<file path="src/rtl/rst_seq_pkg.sv">
// Shared types and parameter legality checks for the reset sequencer.
// Imported by rst_seq_gen.
package rst_seq_pkg;

    typedef enum logic [1:0] {
        ST_ASSERT,
        ST_HOLD,
        ST_RELEASE,
        ST_DONE
    } state_e;

    localparam int MIN_SYNC_STAGES = 2;
    localparam int MAX_CNT_W       = 30;

    // Counters run from 0 to X-1, so X-1 must fit in cnt_w bits.
    function automatic bit params_ok(
        input int n_ch,
        input int sync_stages,
        input int hold_cyc,
        input int stagger_cyc,
        input int cnt_w,
        input int ce_div
    );
        bit ok;
        ok = (n_ch >= 1) && (sync_stages >= MIN_SYNC_STAGES) &&
             (hold_cyc >= 1) && (stagger_cyc >= 1) &&
             (ce_div >= 1) && (cnt_w >= 1) && (cnt_w <= MAX_CNT_W);
        if (ok) begin
            ok = ((hold_cyc - 1) < (1 << cnt_w)) &&
                 ((stagger_cyc - 1) < (1 << cnt_w));
        end
        return ok;
    endfunction

endpackage

</file>
<file path="src/rtl/rst_sync.sv">
// Async-assert / sync-deassert reset synchroniser.
// Output rises SYNC_STAGES edges after rst_n is first sampled high.
module rst_sync #(
    parameter int SYNC_STAGES = 2
) (
    input  logic clk,
    input  logic rst_n,
    output logic sync_rst_n
);

    logic [SYNC_STAGES-1:0] ff;

    always_ff @(posedge clk or negedge rst_n) begin
        if (!rst_n) begin
            ff <= '0;
        end else begin
            ff <= {ff[SYNC_STAGES-2:0], 1'b1};
        end
    end

    assign sync_rst_n = ff[SYNC_STAGES-1];

endmodule

</file>
<file path="src/rtl/rst_seq_gen.sv">
// Reset sequencer: synchronised release, hold, then staggered
// per-channel release, plus a divided clock-enable.
module rst_seq_gen
    import rst_seq_pkg::*;
#(
    parameter int N_CH        = 4,
    parameter int SYNC_STAGES = 2,
    parameter int HOLD_CYC    = 3,
    parameter int STAGGER_CYC = 1,
    parameter int CNT_W       = 8,
    parameter int CE_DIV      = 2
) (
    input  logic            clk,
    input  logic            rst_n,
    input  logic            sw_rst_req,
    output logic [N_CH-1:0] ch_rst_n_o,
    output logic            rst_done_o,
    output logic            busy_o,
    output logic            ce_o
);

    localparam int IDX_W = (N_CH > 1) ? $clog2(N_CH) : 1;
    localparam int CE_W  = (CE_DIV > 1) ? $clog2(CE_DIV) : 1;

    localparam logic [CNT_W-1:0] HOLD_LAST = CNT_W'(HOLD_CYC - 1);
    localparam logic [CNT_W-1:0] STAG_LAST = CNT_W'(STAGGER_CYC - 1);
    localparam logic [IDX_W-1:0] IDX_LAST  = IDX_W'(N_CH - 1);
    localparam logic [CE_W-1:0]  CE_LAST   = CE_W'(CE_DIV - 1);

    generate
        if (!params_ok(N_CH, SYNC_STAGES, HOLD_CYC,
                       STAGGER_CYC, CNT_W, CE_DIV)) begin : g_bad_params
            $error("rst_seq_gen: illegal parameter set");
        end
    endgenerate

    logic             sync_rst_n;
    state_e           state;
    logic [CNT_W-1:0] cnt;
    logic [IDX_W-1:0] ch_idx;
    logic [CE_W-1:0]  ce_cnt;

    rst_sync #(
        .SYNC_STAGES(SYNC_STAGES)
    ) u_rst_sync (
        .clk        (clk),
        .rst_n      (rst_n),
        .sync_rst_n (sync_rst_n)
    );

    always_ff @(posedge clk or negedge rst_n) begin
        if (!rst_n) begin
            state      <= ST_ASSERT;
            cnt        <= '0;
            ch_idx     <= '0;
            ch_rst_n_o <= '0;
            rst_done_o <= 1'b0;
            busy_o     <= 1'b1;
        end else if (sw_rst_req) begin
            state      <= ST_ASSERT;
            cnt        <= '0;
            ch_idx     <= '0;
            ch_rst_n_o <= '0;
            rst_done_o <= 1'b0;
            busy_o     <= 1'b1;
        end else begin
            unique case (state)
                ST_ASSERT: begin
                    if (sync_rst_n) begin
                        state <= ST_HOLD;
                        cnt   <= '0;
                    end
                end
                ST_HOLD: begin
                    if (cnt == HOLD_LAST) begin
                        cnt           <= '0;
                        ch_rst_n_o[0] <= 1'b1;
                        ch_idx        <= IDX_W'(1);
                        if (N_CH == 1) begin
                            state      <= ST_DONE;
                            rst_done_o <= 1'b1;
                            busy_o     <= 1'b0;
                        end else begin
                            state <= ST_RELEASE;
                        end
                    end else begin
                        cnt <= cnt + 1'b1;
                    end
                end
                ST_RELEASE: begin
                    if (cnt == STAG_LAST) begin
                        cnt                <= '0;
                        ch_rst_n_o[ch_idx] <= 1'b1;
                        // Last channel out closes the sequence on this edge.
                        if (ch_idx == IDX_LAST) begin
                            state      <= ST_DONE;
                            rst_done_o <= 1'b1;
                            busy_o     <= 1'b0;
                        end else begin
                            ch_idx <= ch_idx + 1'b1;
                        end
                    end else begin
                        cnt <= cnt + 1'b1;
                    end
                end
                ST_DONE: begin
                end
                default: begin
                    state <= ST_ASSERT;
                end
            endcase
        end
    end

    // Divider ignores sw_rst_req so downstream enables keep their cadence.
    always_ff @(posedge clk or negedge rst_n) begin
        if (!rst_n) begin
            ce_cnt <= '0;
            ce_o   <= 1'b0;
        end else if (sync_rst_n) begin
            if (ce_cnt == CE_LAST) begin
                ce_cnt <= '0;
                ce_o   <= 1'b1;
            end else begin
                ce_cnt <= ce_cnt + 1'b1;
                ce_o   <= 1'b0;
            end
        end else begin
            ce_cnt <= '0;
            ce_o   <= 1'b0;
        end
    end

endmodule

</file>
<file path="config.mk">
export PLATFORM = asap7
export DESIGN_NAME = rst_seq_gen
export DESIGN_NICKNAME = d
export VERILOG_FILES = /design/src/rtl/rst_seq_pkg.sv /design/src/rtl/rst_sync.sv /design/src/rtl/rst_seq_gen.sv
export SDC_FILE = /design/constraint.sdc
export NUM_CORES = 1
export LEC_CHECK = 0
export ABC_AREA = 1
export BUFFER_PORTS_ARGS = -buffer_cell BUFx2_ASAP7_75t_R
export CORE_MARGIN = 1.2
export CORE_UTILIZATION = 35
export CORNER = BC
export CTS_BUF_LIST = BUFx8_ASAP7_75t_R
export CTS_CLUSTER_SIZE = 8
export DETAILED_ROUTE_END_ITERATION = 8
export PLACE_DENSITY = 0.53
export RECOVER_POWER = 50
export SYNTH_ARGS = -nofsm -noshare
export SYNTH_HDL_FRONTEND = slang
export SYNTH_SLANG_ARGS = --single-unit
</file>
<file path="constraint.sdc">
# times in ps, capacitances in fF
create_clock -name clk -period 310 [get_ports clk]
set_clock_uncertainty 20 [all_clocks]
set_input_delay 62 -clock clk [delete_from_list [all_inputs] [get_ports clk]]
set_output_delay 62 -clock clk [all_outputs]
set_load 5 [all_outputs]
</file>
==> flow_summary.ini, run 1 <==
[run_status]
status = complete, no violations

[final_layout]
final_nets = 178
num-fill-cells = 301
antenna_cells = 0
final_cell_mix = INVx1, TIEHIx1, DFFASRHQNx1
area_growth_pct = 16.5
mostFrequentLayoutCell = INVx1
drive_gt1_frac = 0.236

[timing]
final.period_utilization = 0.728
hold_ws_ps = 11.8
rsz0062_at_grt = no
fin_ws_ps = 84.2
drv_slew = 0
slew_headroom = 0.670
tns_ps = 0
fin_crit_ps = 226
hold_viol_final = 0
setup_viol = 0
fmax_mhz = 4430
worst_pin_slew_ps = 105

[drt]
firstDrtPassIters = 3
routed_wl_um = 317
drc = 0
ant_nets = 0
dr.first_iter.drc_count = 3
wl_per_cell_um = 1.39
vias_per_cell = 5.29
vias = 1207

[setup_path]
max_stage_delay_ps = 50
slowest_stage = OAI21x1
worstPathCellList = INVx3 > NOR2x2 > INVx4 > AOI21x1 > OAI21x1 > NAND3x1 > NAND2x2
startpoint_type = flip-flop
crit_required_ps = 311
path_class = flip-flop to flip-flop
critPathArrivalTime_ps = 227
cp-end-kind = flip-flop
crit_fanout = 11

[floorplanning]
initial_core_util = 0.367
die_h_um = 10.0
rows = 27
core_area_um2 = 55.1
dieArea_um2 = 100
ios = 10
die_w_um = 10.0

[clocking]
post_cts_resized = 0
cts_sinks = 22
postCtsSetupBuffers = 0
clock_latency_ps = 35
clk_pin_slew_worst_paths_ps = 13
cts_root_buf = BUFx8
htree_levels = 1
numCtsBuffers = 3
ctsHoldBuffers = 0
cts_tree = done
clk_path_buf_depth = 2

[min_path]
hold_class = flip-flop to flip-flop

[run]
max_cap_violations = 0

[placed_design]
io_buffers = 9
dp_slack_ps = 85.9
gp_congestion = 0.497
dp_hpwl_um = 246

[global_route]
grtUsageTotal = 0.0429
grt_pass1_wl_um = 541
grt_max_degree = 23
gr-total-overflow = 0
grt_pass1_vias = 1137

[logic_synthesis]
ys_types = 25
yosysSeqAreaShare = 0.412
synth_area_um2 = 20.2
postSynthAreaPerCell_um2 = 0.142
netlist_instances = 143
synth-seq-cells = 22
yosys_warnings = 1

[power_and_ir_drop]
leakage_uw = 0.0109
p_per_area_nw_per_um2 = 16000
ir_worst_vdd_mv = 2.83
==> worst max-delay path: cells and delay by family, from the launching register on <==
family | cells | cell delay (ps)
AND/OR/NAND/NOR | 3 | 48
flip-flops | 1 | 50
buffers and inverters | 2 | 28
AO/OA/AOI/OAI | 2 | 62
==> cell usage after synthesis (all sizes together) <==
library cell,number,area (um^2)
INV,29,1.40
DFFASRHQN,22,8.34
NAND2,22,2.33
NOR2,16,1.57
OAI21,9,1.05
AOI21,7,0.816
AO21,6,0.525
NAND3,5,0.802
OAI22,5,0.729
AND2,4,0.350
BUF,4,0.554
XOR2,4,0.642
OA21,3,0.306
XNOR2,2,0.321
AOI211,1,0.175
OR2,1,0.0875
OR3,1,0.0875
OR4,1,0.102
TIEHI,1,0.0437
==> registers in the layout (all words and copies together) (netlist names) <==
name	count
state	2
ch_idx	2
rst_done_o	1
ce_cnt	1
u_rst_sync.ff	2
cnt	8
ch_rst_n_o	4
busy_o	1
ce_o	1
==> final cells by class <==
type | count | area [um^2] | area share
Tap cell | 54 | 1.57 | 0.0668
Tie cell | 23 | 1.01 | 0.0427
Inverter | 29 | 1.40 | 0.0594
Clock buffer | 4 | 0.700 | 0.0297
Multi-Input combinational cell | 87 | 9.90 | 0.420
Timing Repair Buffer | 9 | 0.656 | 0.0278
Sequential cell | 22 | 8.34 | 0.354
==> cell families (layout without fill, tap and decap cells) <==
group           count (synthesis)  count (layout)  share of synthesized area
buf+inv                        33              42                     0.0965
xor+xnor                        6               6                     0.0476
other cells                     1              23                    0.00216
compound gates                 31              31                      0.178
simple gates                   50              50                      0.264
flops                          22              22                      0.412
==> routing by layer <==
metal	global-route usage	up-vias	routed length [um]
M5	0.0136	0	7
M3	0.0852	33	159
M7	0	-	0
M1	-	478	-
M2	0.0980	685	136
M6	0	0	0
M4	0.0110	11	15
==> worst paths after layout <==
path | start | to | slack [ps] | cells past startpoint
setup / recovery | state[0] | ch_idx[1] | 84 | 7
hold / removal | u_rst_sync.ff[0] | u_rst_sync.ff[1] | 12 | 1
setup reg to reg | state[0] | ch_idx[1] | 84 | 7
hold reg to reg | u_rst_sync.ff[0] | u_rst_sync.ff[1] | 12 | 1
max in group asynchronous | rst_n | busy_o | 218 | 1
min in group asynchronous | rst_n | ce_cnt | 16 | 1
==> power by group <==
group / internal, uW / leakage (uW) / switching (uW)
Sequential: 96.6 / 0.00234 / 20.2
Combinational: 50.4 / 0.00792 / 117
Clock: 58.4 / 0.000609 / 34.6
==> metrics by stage <==
stage / std cells / power [uW] / cell area [um^2] / util
floorplan: 165 / 277 / 21.2 / -
global placement: 224 / 285 / 22.9 / 0.415
detailed placement: 224 / 287 / 22.9 / 0.415
CTS: 228 / 381 / 23.6 / 0.428
global route: 228 / 394 / 23.6 / 0.428
finish: 228 / 378 / 23.6 / 0.428
Power figures use the tool's default switching activity.
==> inputs of run 2 (changes only) <==
Settings changed: PLACE_DENSITY 0.53 to 0.55.
Clock period 310 ps to 200 ps, I/O delays scaled along.
==> run 2 against run 1 <==
Against the previous run:
- global-route usage rose by 0.057 points
- non-clock buffer count rose by 20
- total power rose by 70%
- clock power rose by 55%
==> flow_summary.ini, run 2 (synthesis gave the netlist of run 1 again) <==
[run_status]
status = complete, no violations

[setup_path]
crit_required_ps = 202
critPathArrivalTime_ps = 195
path_class = flip-flop to flip-flop
cp-end-kind = flip-flop
startpoint_type = flip-flop
crit_fanout = 4

[final_layout]
largest_reg_flops = 8
seqCellArea_um2 = 8.34
area_growth_pct = 25.9
num-fill-cells = 300
final_nets = 198
final_cell_mix = INVx1, TIEHIx1, DFFASRHQNx1
largestRegisters = cnt: 8 flops, ch_rst_n_o: 4 flops
multi_input_area_um2 = 10.0
mostFrequentLayoutCell = INVx1
antenna_cells = 0
final_util = 0.462
drive_gt1_frac = 0.320
final_cells = 248
design_area_um2 = 25.5
largest_register = cnt

[placed_design]
dp_cells = 240
io_buffers = 9
gp_congestion = 0.522
dp_hpwl_um = 254
post_dp_cell_area_um2 = 24.3

[drt]
routed_wl_um = 322
firstDrtPassIters = 2
dr.first_iter.drc_count = 17
wl_m3_um = 165
m4WireLength_um = 18
wl_per_cell_um = 1.30
wl_m2_um = 131
vias_per_cell = 5.13
top_layer = M5
ant_nets = 0
vias = 1273
drc = 0

[timing]
hold_viol_final = 0
setup_viol = 0
fin_crit_ps = 193
final.period_utilization = 0.966
worst_pin_slew_ps = 77.4
drv_slew = 0
slew_headroom = 0.758
fmax_mhz = 5170

[power_and_ir_drop]
leakage_uw = 0.0135
ir_worst_vdd_mv = 5.27
power_uw = 642
p_per_area_nw_per_um2 = 25200

[floorplanning]
initial_core_util = 0.367
die_h_um = 10.0
die_w_um = 10.0
dieArea_um2 = 100
ios = 10
rows = 27
core_area_um2 = 55.1

[clocking]
cts_sinks = 22
htree_levels = 1
cts_tree = done
clock_latency_ps = 35
cts_root_buf = BUFx8
clk_pin_slew_worst_paths_ps = 12
numCtsBuffers = 3
clk_path_buf_depth = 2

[min_path]
hold_class = input pin to async pin

[global_route]
grt_pass1_wl_um = 564
grt_max_degree = 23
grtUsageTotal = 0.0435
gr-total-overflow = 0
grt_pass1_vias = 1237

[run]
max_cap_violations = 0
==> run 2: final timing paths <==
| kind | start | endpoint | slack, ps | cells past startpoint |
|---|---|---|---|---|
| min in group clk | sw_rst_req | ch_rst_n_o[2] | 10 | 3 |
| worst max-delay path | state[0] | state[1] | 7 | 8 |
| worst max register to register | state[0] | state[1] | 7 | 8 |
| worst min register to register | u_rst_sync.ff[0] | u_rst_sync.ff[1] | 12 | 1 |
| worst min-delay path | rst_n | u_rst_sync.ff[0] | 7 | 2 |
| max in group asynchronous | rst_n | busy_o | 117 | 2 |
==> run 2: what timing repair did <==
item / in CTS / in global routing
gates resized for setup: 0 / 2
hold endpoints to repair: 21 / 0
setup buffers: 0 / 3
endpoints found under the setup margin: 0 / 5
hold buffers: 1 / 0
==> run 2: metrics by stage <==
stage                     setup WS (ps)  hold WS (ps)  TNS (ps)
after global routing              -1.13          9.22     -2.46
after global placement             5.95          11.8         0
after detailed placement           6.46          12.1         0
after floorplan                    6.43         -5.79         0
final                              6.73          6.91         0
after CTS                          4.39          8.27         0
==> run 2: critical path, cell delays in order, from the launching register on <==
cell and delay (ps):
DFFASRHQNx1 49, INVx3 12, NAND2x1 20, NAND2x2 14, NOR2x2 16, AOI21x1 16
INVx2 12, OAI21x1 11, NAND2x2 9
==> run 2: cell type report <==
type | count | area share
tie | 23 | 0.0395
multi-input combinational | 87 | 0.393
timing repair buffer | 29 | 0.0961
inverter | 29 | 0.0549
sequential | 22 | 0.327
tap | 54 | 0.0618
clock buffer | 4 | 0.0275
==> run 2: where the power goes <==
part	internal, uW	switching, uW	leakage, uW
Sequential	150	21.2	0.00234
Clock	90.5	53.7	0.000609
Combinational	124	203	0.0105
Total	364	278	0.0135
==> run 2: routing by layer <==
layer,up-vias,global-route usage
M6,0,0
M1,518,-
M4,11,0.0114
M2,700,0.0969
M3,44,0.0892
M7,-,0
M5,0,0.0123
